File: src/rtl/vram_pkg.sv
// rtl/vram_pkg.sv - shared widths, grant encoding and write-entry type for the VRAM arbiter
package vram_pkg;

  localparam int VRAM_ADDR_W = 17;
  localparam int VRAM_DATA_W = 8;

  typedef enum logic [1:0] {
    GNT_IDLE,
    GNT_SCAN,
    GNT_DRAIN
  } grant_t;

  typedef struct packed {
    logic [VRAM_ADDR_W-1:0] addr;
    logic [VRAM_DATA_W-1:0] data;
  } wr_entry_t;

endpackage

File: src/rtl/vram_wr_fifo.sv
// rtl/vram_wr_fifo.sv - synchronous GPU write FIFO, power-of-two depth
// Pointers carry one extra MSB so full and empty are distinguishable without a counter.
module vram_wr_fifo #(
  parameter int ADDR_W = 17,
  parameter int DATA_W = 8,
  parameter int DEPTH  = 4
) (
  input  logic                      clk,
  input  logic                      resetn,
  input  logic                      push,
  input  logic [ADDR_W-1:0]         push_addr,
  input  logic [DATA_W-1:0]         push_data,
  input  logic                      pop,
  output logic [ADDR_W-1:0]         head_addr,
  output logic [DATA_W-1:0]         head_data,
  output logic                      full,
  output logic                      empty,
  output logic [$clog2(DEPTH):0]    level
);

  localparam int PTR_W = $clog2(DEPTH);

  logic [ADDR_W-1:0] addr_mem [DEPTH];
  logic [DATA_W-1:0] data_mem [DEPTH];
  logic [PTR_W:0]    wr_ptr;
  logic [PTR_W:0]    rd_ptr;
  logic              do_push;
  logic              do_pop;

  assign do_push = push && !full;
  assign do_pop  = pop && !empty;

  always_ff @(posedge clk) begin
    if (!resetn) begin
      wr_ptr <= '0;
      rd_ptr <= '0;
    end else begin
      if (do_push) wr_ptr <= wr_ptr + 1'b1;
      if (do_pop)  rd_ptr <= rd_ptr + 1'b1;
    end
  end

  // Storage needs no reset: the pointers alone decide what is valid.
  always_ff @(posedge clk) begin
    if (do_push) begin
      addr_mem[wr_ptr[PTR_W-1:0]] <= push_addr;
      data_mem[wr_ptr[PTR_W-1:0]] <= push_data;
    end
  end

  assign head_addr = addr_mem[rd_ptr[PTR_W-1:0]];
  assign head_data = data_mem[rd_ptr[PTR_W-1:0]];
  assign empty     = (wr_ptr == rd_ptr);
  assign full      = (wr_ptr[PTR_W] != rd_ptr[PTR_W]) &&
                     (wr_ptr[PTR_W-1:0] == rd_ptr[PTR_W-1:0]);
  assign level     = wr_ptr - rd_ptr;

endmodule

File: src/rtl/vram_arbiter.sv
// rtl/vram_arbiter.sv - VRAM port arbiter: scanout reads first, buffered GPU writes drain when free
// Optional write-stall counter built only when VRAM_ARB_STATS_EN is defined.
module vram_arbiter
  import vram_pkg::*;
#(
  parameter int ADDR_W     = VRAM_ADDR_W,
  parameter int DATA_W     = VRAM_DATA_W,
  parameter int FIFO_DEPTH = 4
) (
  input  logic                          CLK,
  input  logic                          RESETN,
  input  logic                          SCAN_REQ,
  input  logic [ADDR_W-1:0]             SCAN_ADDR,
  output logic [DATA_W-1:0]             SCAN_Q,
  output logic                          SCAN_QV,
  input  logic                          WR_VALID,
  output logic                          WR_READY,
  input  logic [ADDR_W-1:0]             WR_ADDR,
  input  logic [DATA_W-1:0]             WR_DATA,
  output logic [ADDR_W-1:0]             VRAM_ADDR,
  output logic                          VRAM_WE,
  output logic [DATA_W-1:0]             VRAM_D,
  input  logic [DATA_W-1:0]             VRAM_Q,
  output logic [$clog2(FIFO_DEPTH):0]   FIFO_LEVEL,
  output logic [15:0]                   STALL_CNT
);

  grant_t            grant;
  logic              fifo_full;
  logic              fifo_empty;
  logic              push;
  logic              pop;
  logic [ADDR_W-1:0] head_addr;
  logic [DATA_W-1:0] head_data;
  logic [1:0]        qv_pipe;

  assign WR_READY = !fifo_full && RESETN;
  assign push     = WR_VALID && WR_READY;
  assign pop      = (grant == GNT_DRAIN);

  vram_wr_fifo #(
    .ADDR_W (ADDR_W),
    .DATA_W (DATA_W),
    .DEPTH  (FIFO_DEPTH)
  ) u_fifo (
    .clk       (CLK),
    .resetn    (RESETN),
    .push      (push),
    .push_addr (WR_ADDR),
    .push_data (WR_DATA),
    .pop       (pop),
    .head_addr (head_addr),
    .head_data (head_data),
    .full      (fifo_full),
    .empty     (fifo_empty),
    .level     (FIFO_LEVEL)
  );

  // A write pushed this cycle is not visible in fifo_empty yet, so it never bypasses.
  always_comb begin
    grant = GNT_IDLE;
    if (SCAN_REQ)
      grant = GNT_SCAN;
    else if (!fifo_empty)
      grant = GNT_DRAIN;
  end

  always_ff @(posedge CLK) begin
    if (!RESETN) begin
      VRAM_ADDR <= '0;
      VRAM_WE   <= 1'b0;
      VRAM_D    <= '0;
      qv_pipe   <= 2'b00;
    end else begin
      if (grant == GNT_DRAIN) begin
        VRAM_ADDR <= head_addr;
        VRAM_D    <= head_data;
        VRAM_WE   <= 1'b1;
      end else begin
        VRAM_ADDR <= SCAN_ADDR;
        VRAM_WE   <= 1'b0;
      end
      qv_pipe <= {qv_pipe[0], (grant == GNT_SCAN)};
    end
  end

  assign SCAN_Q  = VRAM_Q;
  assign SCAN_QV = qv_pipe[1];

`ifdef VRAM_ARB_STATS_EN
  always_ff @(posedge CLK) begin
    if (!RESETN)
      STALL_CNT <= '0;
    else if (WR_VALID && !WR_READY && (STALL_CNT != 16'hFFFF))
      STALL_CNT <= STALL_CNT + 16'd1;
  end
`else
  assign STALL_CNT = '0;
`endif

endmodule
File: config.mk
export PLATFORM = asap7
export DESIGN_NAME = vram_arbiter
export DESIGN_NICKNAME = d
export VERILOG_FILES = /design/src/rtl/vram_pkg.sv /design/src/rtl/vram_wr_fifo.sv /design/src/rtl/vram_arbiter.sv
export SDC_FILE = /design/constraint.sdc
export NUM_CORES = 1
export LEC_CHECK = 0
export ABC_AREA = 1
export BUFFER_PORTS_ARGS = -buffer_cell BUFx3_ASAP7_75t_R
export CORE_ASPECT_RATIO = 1.2
export CORE_MARGIN = 1
export CORE_UTILIZATION = 46
export CORNER = BC
export CTS_CLUSTER_DIAMETER = 25
export CTS_CLUSTER_SIZE = 16
export DETAILED_ROUTE_END_ITERATION = 16
export PLACE_DENSITY = 0.67
export SYNTH_ARGS = -nofsm -noshare
export SYNTH_HDL_FRONTEND = slang
export SYNTH_SLANG_ARGS = --single-unit
export TNS_END_PERCENT = 50
File: constraint.sdc
# times in ps, capacitances in fF
create_clock -name CLK -period 430 [get_ports CLK]
set_input_delay 107.5 -clock CLK [delete_from_list [all_inputs] [get_ports CLK]]
set_output_delay 107.5 -clock CLK [all_outputs]
set_load 2 [all_outputs]
Word-level counts from Yosys, hierarchy flattened
Memory sizes are Yosys's and may differ from the RTL's. A register that Yosys moved wholly into a read port is not among the register bits.
Index checks and enable logic that the tools add are counted.
{"block": "totals", "register_bits": 26, "ramBits": 100, "inputBits": 54, "wordCells": 31, "memories": 2}
{"name": "u_fifo.addr_mem", "words": 4, "width": 17, "rd": 1, "rd_ports_with_merged_regs": 1, "wr": 1, "line": "vram_wr_fifo.sv:23", "text": "logic [ADDR_W-1:0] addr_mem [DEPTH];"}
{"name": "u_fifo.data_mem", "words": 4, "width": 8, "rd": 1, "rd_ports_with_merged_regs": 1, "wr": 1, "line": "vram_wr_fifo.sv:24", "text": "logic [DATA_W-1:0] data_mem [DEPTH];"}
{"block": "op_classes", "addsub": 3, "n_eq_ne": 5, "muxes": 8, "n_reduce_logical": 8}
{"operator": "$mux W17", "n": 1}
{"operator": "$mux W2", "n": 4}
{"operator": "$add A3 B1 Y3 const B", "n": 2}
{"operator": "$logic_and A1 B1 Y1", "n": 5}
{"operator": "$eq A3 B3 Y1", "n": 1}
{"operator": "$logic_not A1 Y1", "n": 3}
{"operator": "$mux W1", "n": 3}
{"operator": "$sub A3 B3 Y3", "n": 1}
{"operator": "$eq A2 B1 Y1 const B", "n": 1}
{"operator": "$eq A2 B2 Y1", "n": 1}
{"operator": "$eq A2 B2 Y1 const B", "n": 1}
{"operator": "$ne A1 B1 Y1", "n": 1}

Depth between registers and ports, before layout
Gate-level depths: netlist of the first run.
{"block": "logic_depth", "word_depth": 8, "depth_mapped": 9, "mapped_depth_nobuf": 7}

Modules after synthesis
Synthesis of the first run repeated with hierarchy kept, for this count alone.
{"block": "unflattened", "hier_cells": 864, "area_unflattened_um2": 113.316}
{"mod": "vram_wr_fifo", "instances": 1, "cells_each": 692, "area_per_inst_um2": 92.496, "seq_area_each_um2": 31.493}
{"mod": "vram_arbiter", "instances": 1, "cells_each": 172, "area_per_inst_um2": 20.820, "seq_area_each_um2": 8.165}

Worst setup path after synthesis of the first run
Ideal clock, no wire load.
{"block": "synth_timing", "path_kind": "in2out", "start": "input RESETN", "end": "output WR_READY", "t_arrival_ps": 167.0, "required_time_ps": 322.5, "setup_slack_ps": 155.5, "stages": 3, "path_buffers": 1, "path_cell_list": "BUFx2 -> INVx1 -> AOI21x1"}
{"block": "synth_between", "elab_chain_cells": 1}
{"element": "from (decl)", "line": "vram_arbiter.sv:11", "text": "input logic RESETN,"}
{"element": "$logic_and A1 B1 Y1", "line": "vram_arbiter.sv:37", "text": "assign WR_READY = !fifo_full && RESETN;"}
{"element": "to (decl)", "line": "vram_arbiter.sv:17", "text": "output logic WR_READY,"}
No other way between the ends.

Worst setup path in the final report of the first run
{"block": "layout_timing", "start": "register u_fifo.rd_ptr[0]", "end": "output FIFO_LEVEL[2]"}
{"block": "layout_between", "elab_chain_cells": 1}
{"element": "from (decl)", "line": "vram_wr_fifo.sv:26", "text": "logic [PTR_W:0] rd_ptr;"}
{"element": "from (signal assigned)", "line": "vram_wr_fifo.sv:39", "text": "if (do_pop) rd_ptr <= rd_ptr + 1'b1;"}
{"element": "$sub A3 B3 Y3", "line": "vram_wr_fifo.sv:56", "text": "assign level = wr_ptr - rd_ptr;"}
{"element": "to (decl)", "line": "vram_arbiter.sv:24", "text": "output logic [$clog2(FIFO_DEPTH):0] FIFO_LEVEL,"}
No other way between the ends.

==> results.json, run 1 <==
{
  "relSlewSlack_pct": 37.57,
  "grt_max_degree": 77,
  "path_class": "flop to output pin",
  "synth_top_cell_area_share_pct": 36.83,
  "ys.flop_type": "DFFHQNx1",
  "grt_pass1_wl_um": 3147,
  "grt_usage_pct": 8.265,
  "p_clk_share_pct": 35.5,
  "critPathSlowestCell": "INVx1",
  "async_reset_ff_share_pct": 0,
  "ctsResizeCount": 0,
  "grt_pass1_vias": 6515,
  "hold_end": "qv_pipe[1]",
  "fin_crit_ps": 359.9,
  "yosysSeqAreaShare_pct": 36.83,
  "p_sw_mw": 0.5102,
  "clock_sinks": 136,
  "dieArea_um2": 299.5,
  "finalHoldViolations": 0,
  "worstMarginPinSlew_ps": 199.8,
  "startpoint_type": "flop",
  "dr_wl_m3_um": 1032,
  "io_pins": 109,
  "setup_viol": 0,
  "avgSynthCellArea_um2": 0.1251,
  "combPwrFrac_pct": 24.6,
  "reg2regPathDepth": 7,
  "drive_gt1_share_pct": 14.96,
  "p_int_mw": 1.119,
  "leakage_nw": 71.27,
  "die_w_um": 15.97,
  "ant_nets": 0,
  "vdd_drop_max_mv": 3.888,
  "globalplace.congestion": 0.5303,
  "synth-xor-area-share_pct": 1.205,
  "yosys.area_share.simple_pct": 27.90,
  "overflow": 0,
  "cp.buffers_inverters": 3,
  "skew_ps": 3.983,
  "numCtsBuffers": 17,
  "syn2layout_area_growth_pct": 11.22,
  "dr.first_iter.drc_count": 119,
  "die_h_um": 18.76,
  "postSynthCellCount": 861,
  "worstPathRequired_ps": 323,
  "slowest_delay_ps": 42,
  "port_buffers": 76,
  "wl_m4_um": 112,
  "grtUsagem4_pct": 2.218,
  "r2r-end": "VRAM_ADDR[7]",
  "cts_tree": "done",
  "top_usage_layer": "M3",
  "synth.most_common_cell": "DFFHQNx1",
  "start_util_pct": 46.93,
  "hpwl_um": 1281,
  "fin_util_pct": 52.20,
  "yosys.area.top_type": "DFFHQNx1",
  "m2_usage_pct": 16.77,
  "clk_path_buf_depth": 2,
  "holdBufCountCts": 0,
  "slew_viol_final": 0,
  "wl_m2_um": 730,
  "use_m3_pct": 18.26,
  "crit_arrival_ps": 252,
  "synth_seq_cells": 136,
  "synth_warnings": 1,
  "mappedNetlistArea_um2": 107.7,
  "synthTopCellsByArea": "DFFHQNx1, NAND3x1, OAI21x1",
  "crit_fanout": 16,
  "drc": 0,
  "fin_crit_sh_pct": 83.71,
  "power.share.sequential_pct": 39.9,
  "critical_path.top_delay_family": "buffers and inverters",
  "finalNonFillerCells": 1038,
  "vias": 6699,
  "path_clk_slew_ps": 12,
  "root_buffer": "BUFx4",
  "synth_comb_area_leader": "simple AND/OR/NAND/NOR gates",
  "switching_share_pct": 31.31,
  "status": "finished clean",
  "synth_compound_area_share_pct": 22.31,
  "wl_um": 1951,
  "antenna_cells": 0,
  "timing.fmax_mhz": 2778,
  "hp-class": "flop to flop",
  "fin_setup_tns_ps": 0,
  "cap_violations": 0,
  "nets": 958,
  "h-tree-depth": 4,
  "yosys-top-cells-count": "DFFHQNx1, INVx1, NAND2x1",
  "routedWlPerCell_um": 1.880,
  "cp-end-kind": "output pin",
  "critical_path.cell_chain": "BUFx3 > INVx1 > NAND2x1 > FAx1 > XNOR2x2 > BUFx3",
  "rsz0062_at_grt": "no",
  "core_region_area_um2": 229.5,
  "reg2reg_setup_slack_ps": 152,
  "cpMostUsedCell": "BUFx3",
  "cts_setup_buffers": 0,
  "p_per_area_mw_per_mm2": 13610,
  "synthAdderAreaFrac_pct": 0.1895,
  "worstHoldStart": "qv_pipe[0]",
  "holdPathStages": 1,
  "row_count": 61,
  "dr.pass1.iters": 4,
  "ys_types": 22,
  "place_inst": 1006,
  "vias_per_cell": 6.454,
  "insertion_delay_ps": 62
}
-- layout by cell type (no fill, tap or decap) --
cell | synthesis | routed
DFFHQNx1 | 136 | 136
INVx1 | 126 | 126
NAND2x1 | 111 | 111
OAI21x1 | 96 | 96
AO21x1 | 92 | 92
NOR2x1 | 87 | 86
BUFx3 | 10 | 85
NAND3x1 | 75 | 75
AOI21x1 | 31 | 31
TIELOx1 | 1 | 16
BUFx10 | 0 | 16
AOI22x1 | 8 | 8
BUFx6f | 2 | 5
XNOR2x2 | 4 | 4
INVx5 | 0 | 4
XOR2x2 | 3 | 3
AND2x2 | 3 | 3
BUFx24 | 0 | 3
INVx6 | 0 | 3
NAND2x2 | 2 | 2
NOR2x2 | 1 | 2
INVx3 | 0 | 2
XOR2x1 | 1 | 1
INVx2 | 1 | 1
FAx1 | 1 | 1
BUFx4 | 0 | 1
CKINVDCx5p33 | 0 | 1
BUFx12 | 0 | 1
CKINVDCx6p67 | 0 | 1
-- cell families (layout without fill, tap and decap cells) --
logic type	count (synthesis)	in the layout
compound gates	227	227
xor+xnor	8	8
fa+ha+maj	1	1
buf+inv	209	249
flops	136	136
other cells	1	16
simple gates	279	279
-- metrics by stage --
| step | setup WS [ps] | instance area (µm²) | power [mW] | hold slack, ps |
|---|---|---|---|---|
| finish | 70.06 | 119.8 | 1.630 | 31.54 |
| global route | 55.82 | 119.8 | 1.675 | 33.53 |
| global placement | 90.09 | 113.3 | 1.066 | 35.26 |
| detailed placement | 90.28 | 113.3 | 1.069 | 34.06 |
| CTS | 70.53 | 119.8 | 1.637 | 32.44 |
| floorplan | 155.5 | 108.3 | 1.005 | 32.84 |
-- worst register-to-register path, stage by stage, from the launching register on --
cell and delay [ps]:
DFFHQNx1 36, BUFx3 36, INVx1 93, AO21x1 54
AO21x1 18, NAND2x1 11, NOR2x1 10, NOR2x1 11
-- state kept, by name, summed over array words and instances, names as in the netlist, named ones only --
name and count:
VRAM_D 8, u_fifo.addr_mem 68, VRAM_ADDR 17, u_fifo.data_mem 32, u_fifo.wr_ptr 3, qv_pipe 2
u_fifo.rd_ptr 3, VRAM_WE 1
-- per-layer routing --
layer / vias to the layer above / part of all wire [%]
M1: 2759 / -
M2: 3623 / 37
M3: 225 / 53
M4: 86 / 5.7
M5: 6 / 3.8
M6: 0 / 0
M7: - / 0
-- power by group through the flow --
stage          combinational [mW]  sequential (mW)  clock, mW
3_5_place_dp                0.403            0.666          0
5_1_grt                     0.423            0.654      0.598
6_report                    0.401            0.650      0.579
3_3_place_gp                0.401            0.665          0
4_1_cts                     0.405            0.651      0.581
2_1_floorplan               0.347            0.659          0
-- worst max-delay path by stage --
stage | slack [ps] | cells after the start | from | endpoint
after floorplan | 155 | 3 | RESETN | WR_READY
after global placement | 90 | 5 | RESETN | WR_READY
after detailed placement | 90 | 5 | RESETN | WR_READY
after CTS | 71 | 6 | u_fifo.rd_ptr[0] | FIFO_LEVEL[2]
after global routing | 56 | 6 | u_fifo.rd_ptr[0] | FIFO_LEVEL[1]
final | 70 | 6 | u_fifo.rd_ptr[0] | FIFO_LEVEL[2]
-- final cells by class --
cell class              instances  area [µm²]
fillers                      1260       109.7
multi-input cells             515       55.64
flip-flops and latches        136       39.66
repair buffers                 90       8.165
inverters                     127       5.570
clock buffers                  21       4.913
well taps                     122       3.558
clock inverters                11       1.575
tie cells                      16      0.6998
Power figures use the tool's default switching activity.
==> run 2, diff against run 1 <==
- clock period: 430 -> 370 ps (I/O delays scaled with it)
==> run 2 against run 1 <==
Final area is 0.83% higher. Cell count rose by 0.77%. First-iteration DRC count is 30% lower. Wire length decreased by 0.21%. Via count rose by 0.36%. Worst setup slack got worse by 10 ps. Sequential power increased by 16%. Core utilization grew 0.43 points. Die area unchanged. Register-to-register slack got worse by 46 ps. Total power is 17% higher. Critical endpoint unchanged. Largest cell class unchanged.
==> results.json, run 2 (synthesis results as in run 1) <==
{
  "worstPathRequired_ps": 278,
  "holdBufCountCts": 0,
  "leakage_nw": 72.24,
  "wl_um": 1947,
  "final_common_cell": "DFFHQNx1",
  "drive_gt1_share_pct": 15.69,
  "hp-class": "flop to flop",
  "cap_violations": 0,
  "die_w_um": 15.97,
  "reg2reg_setup_slack_ps": 106,
  "place_inst": 1014,
  "cts_tree": "done",
  "routedWlPerCell_um": 1.861,
  "critPathLaunch": "u_fifo.wr_ptr[1]",
  "path_class": "flop to output pin",
  "fin_crit_ps": 310.4,
  "finalHoldViolations": 0,
  "status": "finished clean",
  "drc": 0,
  "largest_register_ffs": 68,
  "io_pins": 109,
  "critPathSlowestCell": "DFFHQNx1",
  "slowest_delay_ps": 55,
  "crit_arrival_ps": 218,
  "fin_crit_sh_pct": 83.88,
  "final_cell_mix": "DFFHQNx1, INVx1, NAND2x1, OAI21x1, BUFx3",
  "r2r-end": "u_fifo.addr_mem[0][11]",
  "worstMarginPinSlew_ps": 159.2,
  "vias_per_cell": 6.427,
  "ctsResizeCount": 0,
  "clock_sinks": 136,
  "globalplace.congestion": 0.5267,
  "insertion_delay_ps": 64,
  "syn2layout_area_growth_pct": 12.14,
  "ant_nets": 0,
  "fin_util_pct": 52.63,
  "fin_setup_tns_ps": 0,
  "vias": 6723,
  "timing.fmax_mhz": 3222,
  "critical_path.cell_chain": "INVx1 > FAx1 > XNOR2x2 > BUFx3",
  "vdd_drop_max_mv": 4.623,
  "finalPower_mw": 1.909,
  "dieArea_um2": 299.5,
  "row_count": 61,
  "rsz0062_at_grt": "no",
  "h-tree-depth": 4,
  "p_per_area_mw_per_mm2": 15810,
  "clk_path_buf_depth": 2,
  "dr.first_iter.drc_count": 83,
  "worstSetupEndpoint": "FIFO_LEVEL[2]",
  "skew_ps": 4.455,
  "slew_viol_final": 0,
  "hpwl_um": 1292,
  "nets": 966,
  "grt_max_degree": 56,
  "dr.pass1.iters": 3,
  "numCtsBuffers": 17,
  "start_util_pct": 46.93,
  "setup_viol": 0,
  "grt_pass1_vias": 6496,
  "antenna_cells": 0,
  "relSlewSlack_pct": 50.24,
  "cts_setup_buffers": 0,
  "reg2regPathDepth": 8,
  "path_clk_slew_ps": 13,
  "cp-end-kind": "output pin",
  "grt_pass1_wl_um": 3129,
  "overflow": 0,
  "core_region_area_um2": 229.5,
  "grt_usage_pct": 8.222,
  "root_buffer": "BUFx4",
  "die_h_um": 18.76,
  "port_buffers": 76,
  "crit_fanout": 6,
  "startpoint_type": "flop",
  "finalNonFillerCells": 1046,
  "reg2reg_from": "u_fifo.rd_ptr[0]",
  "fillers": 1208
}
-- run 2: how the worst min path moves through the flow --
| stage | from | end | slack [ps] | cells past startpoint |
|---|---|---|---|---|
| floorplan | qv_pipe[0] | qv_pipe[1] | 33 | 1 |
| global placement | qv_pipe[0] | qv_pipe[1] | 33 | 1 |
| detailed placement | qv_pipe[0] | qv_pipe[1] | 33 | 1 |
| CTS | qv_pipe[0] | qv_pipe[1] | 31 | 1 |
| global route | qv_pipe[0] | qv_pipe[1] | 31 | 1 |
| finish | qv_pipe[0] | qv_pipe[1] | 31 | 1 |
-- run 2: final cells by class --
class / instances / area [µm²] / share of cell area [%]
inverters: 127 / 5.570 / 4.612
flip-flops and latches: 136 / 39.66 / 32.84
well taps: 122 / 3.558 / 2.946
clock buffers: 21 / 5.118 / 4.238
repair buffers: 98 / 8.806 / 7.292
multi-input cells: 515 / 55.64 / 46.07
clock inverters: 11 / 1.720 / 1.425
tie cells: 16 / 0.6998 / 0.5795
-- run 2: where the power goes --
group | total (mW) | internal, mW | leakage (nW) | switching (mW)
Combinational | 0.468 | 0.192 | 45.5 | 0.276
Sequential | 0.756 | 0.707 | 20.9 | 0.0491
Clock | 0.686 | 0.421 | 5.90 | 0.265
-- run 2: through the flow --
step | hold slack (ps) | worst slack [ps] | area [µm²]
6_report | 31.35 | 59.65 | 120.8
3_3_place_gp | 33.22 | 110.5 | 113.9
2_1_floorplan | 32.84 | 125.5 | 108.3
3_5_place_dp | 33.22 | 110.6 | 113.9
4_1_cts | 31.11 | 58.46 | 120.8
5_1_grt | 31.30 | 50.58 | 120.8
-- run 2: layer usage --
metal	GRT usage [%]	share of wire [%]	up-vias	wire, µm
M7	0	0	-	0
M4	2.218	5.9	80	115
M5	2.574	3.6	6	70
M1	-	-	2774	-
M6	0.06127	0	0	0
M2	17.30	38	3622	744
M3	17.77	52	241	1016
-- run 2: worst max-delay path, delay by kind of cell, from the launching register on --
kind                     cells  cell delay, ps
XOR/XNOR                     1              30
flip-flops                   1              55
adder cells (fa/ha/maj)      1              28
buffers and inverters        2              42
==> run 3, diff against run 2 <==
- clock period: 370 -> 290 ps (I/O delays scaled with it)
==> run 3 against run 2 <==
Wire length increased by 2.8%. Count of clock-buffer cells in the layout increased by 4. First-iteration DRC count increased by 9.6%. Register-to-register slack got worse by 42 ps.
==> results.json, run 3 (synthesis results as in run 1) <==
{
  "critPathLaunch": "u_fifo.wr_ptr[1]",
  "fin_crit_ps": 280.5,
  "startpoint_type": "flop",
  "routedWlPerCell_um": 1.898,
  "status": "finished clean",
  "drive_gt1_share_pct": 17.04,
  "hpwl_um": 1393,
  "reg2reg_from": "u_fifo.wr_ptr[0]",
  "core_region_area_um2": 229.5,
  "root_buffer": "BUFx4",
  "rsz0062_at_grt": "no",
  "cts_tree": "done",
  "ant_nets": 0,
  "globalplace.congestion": 0.5260,
  "worstPathRequired_ps": 218,
  "die_h_um": 18.76,
  "crit_fanout": 6,
  "row_count": 61,
  "vdd_drop_max_mv": 5.065,
  "setup_viol": 0,
  "fin_crit_sh_pct": 96.72,
  "die_w_um": 15.97,
  "final_cell_mix": "DFFHQNx1, INVx1, NAND2x1, BUFx3, OAI21x1",
  "numCtsBuffers": 17,
  "relSlewSlack_pct": 68.10,
  "reg2regPathDepth": 7,
  "timing.fmax_mhz": 3565,
  "syn2layout_area_growth_pct": 12.37,
  "r2r-end": "u_fifo.addr_mem[2][9]",
  "vias": 6864,
  "grt_max_degree": 35,
  "final_common_cell": "DFFHQNx1",
  "clock_sinks": 136,
  "clk_path_buf_depth": 2,
  "cap_violations": 0,
  "reg2reg_setup_slack_ps": 64,
  "overflow": 0,
  "wl_um": 2002,
  "worstMarginPinSlew_ps": 102.1,
  "skew_ps": 3.324,
  "vias_per_cell": 6.506,
  "dieArea_um2": 299.5,
  "grt_usage_pct": 8.409,
  "finalPower_mw": 2.419,
  "placed_area_um2": 114.9,
  "port_buffers": 76,
  "drc": 0,
  "dr.first_iter.drc_count": 91,
  "hp-class": "input port to flop",
  "cts_setup_buffers": 0,
  "insertion_delay_ps": 62,
  "crit_arrival_ps": 208,
  "grt_pass1_wl_um": 3227,
  "wl_m2_um": 768,
  "hold_end": "qv_pipe[0]",
  "h-tree-depth": 4,
  "fin_area_um2": 121.0,
  "io_pins": 109,
  "holdPathStages": 2,
  "path_class": "flop to output pin",
  "grt_pass1_vias": 6501,
  "p_per_area_mw_per_mm2": 19990,
  "dp_slack_ps": 58.57,
  "antenna_cells": 0,
  "largest_register_ffs": 68,
  "finalHoldViolations": 0,
  "cp-end-kind": "output pin",
  "worstHoldStart": "SCAN_REQ",
  "start_util_pct": 46.93,
  "fin_setup_tns_ps": 0,
  "wl_m4_um": 125,
  "holdBufCountCts": 0,
  "slew_viol_final": 0,
  "leakage_nw": 73.25,
  "worst_slack_ps": 9.516,
  "path_clk_slew_ps": 12,
  "dr_wl_m3_um": 1032,
  "dr.pass1.iters": 4,
  "nets": 975
}
-- run 3: cell count changes in the layout (fill, tap and decap cells not counted), sizes merged --
cell	previous run	this run
BUF	119	132
CKINVDC	3	0
INV	135	134
-- run 3: critical path: stages (launching register included) --
cell,delay [ps]
DFFHQNx1,57
XOR2x2,34
NOR2x1,11
AOI21x1,23
BUFx3,20
-- run 3: power by group --
group	internal [mW]	switching [mW]	leakage [nW]	total (mW)
logic	0.250	0.355	46.6	0.605
clock network	0.542	0.306	5.63	0.848
registers	0.903	0.0639	21.0	0.967
-- run 3: layer usage --
metal | global-route usage [%] | part of all wire (%)
M4 | 2.090 | 6.2
M6 | 0.06127 | 0
M5 | 2.560 | 3.7
M7 | 0 | 0
M3 | 18.04 | 52
M2 | 18.06 | 38
-- run 3: final cells by class --
cell class | count | area [µm²]
well taps | 122 | 3.558
fillers | 1250 | 108.4
inverters | 127 | 5.599
tie cells | 16 | 0.6998
multi-input cells | 515 | 55.64
repair buffers | 107 | 9.827
flip-flops and latches | 136 | 39.70
clock buffers | 25 | 5.453
clock inverters | 7 | 0.5395
-- run 3: worst max path at each step --
stage                             endpoint  slack [ps]  cells after the start
floorplan            u_fifo.addr_mem[1][0]          71                      9
global placement    u_fifo.addr_mem[2][11]          61                      7
detailed placement  u_fifo.addr_mem[2][11]          59                      7
CTS                               WR_READY           2                      4
global route                      WR_READY           3                      4
finish                            WR_READY          10                      4
-- run 3: metrics by stage --
| stage | hold slack [ps] | util [%] | cells |
|---|---|---|---|
| floorplan | 32.84 | - | 876 |
| global placement | 33.21 | 50.10 | 1023 |
| detailed placement | 33.70 | 50.10 | 1023 |
| CTS | 21.42 | 52.72 | 1055 |
| global route | 19.07 | 52.74 | 1055 |
| finish | 23.09 | 52.74 | 1055 |
-- run 3: what timing repair did --
item / 4_1_cts / 5_1_grt
endpoints found under the setup margin: 2 / 3
resized for setup: 2 / 3
pin swaps: 0 / 0
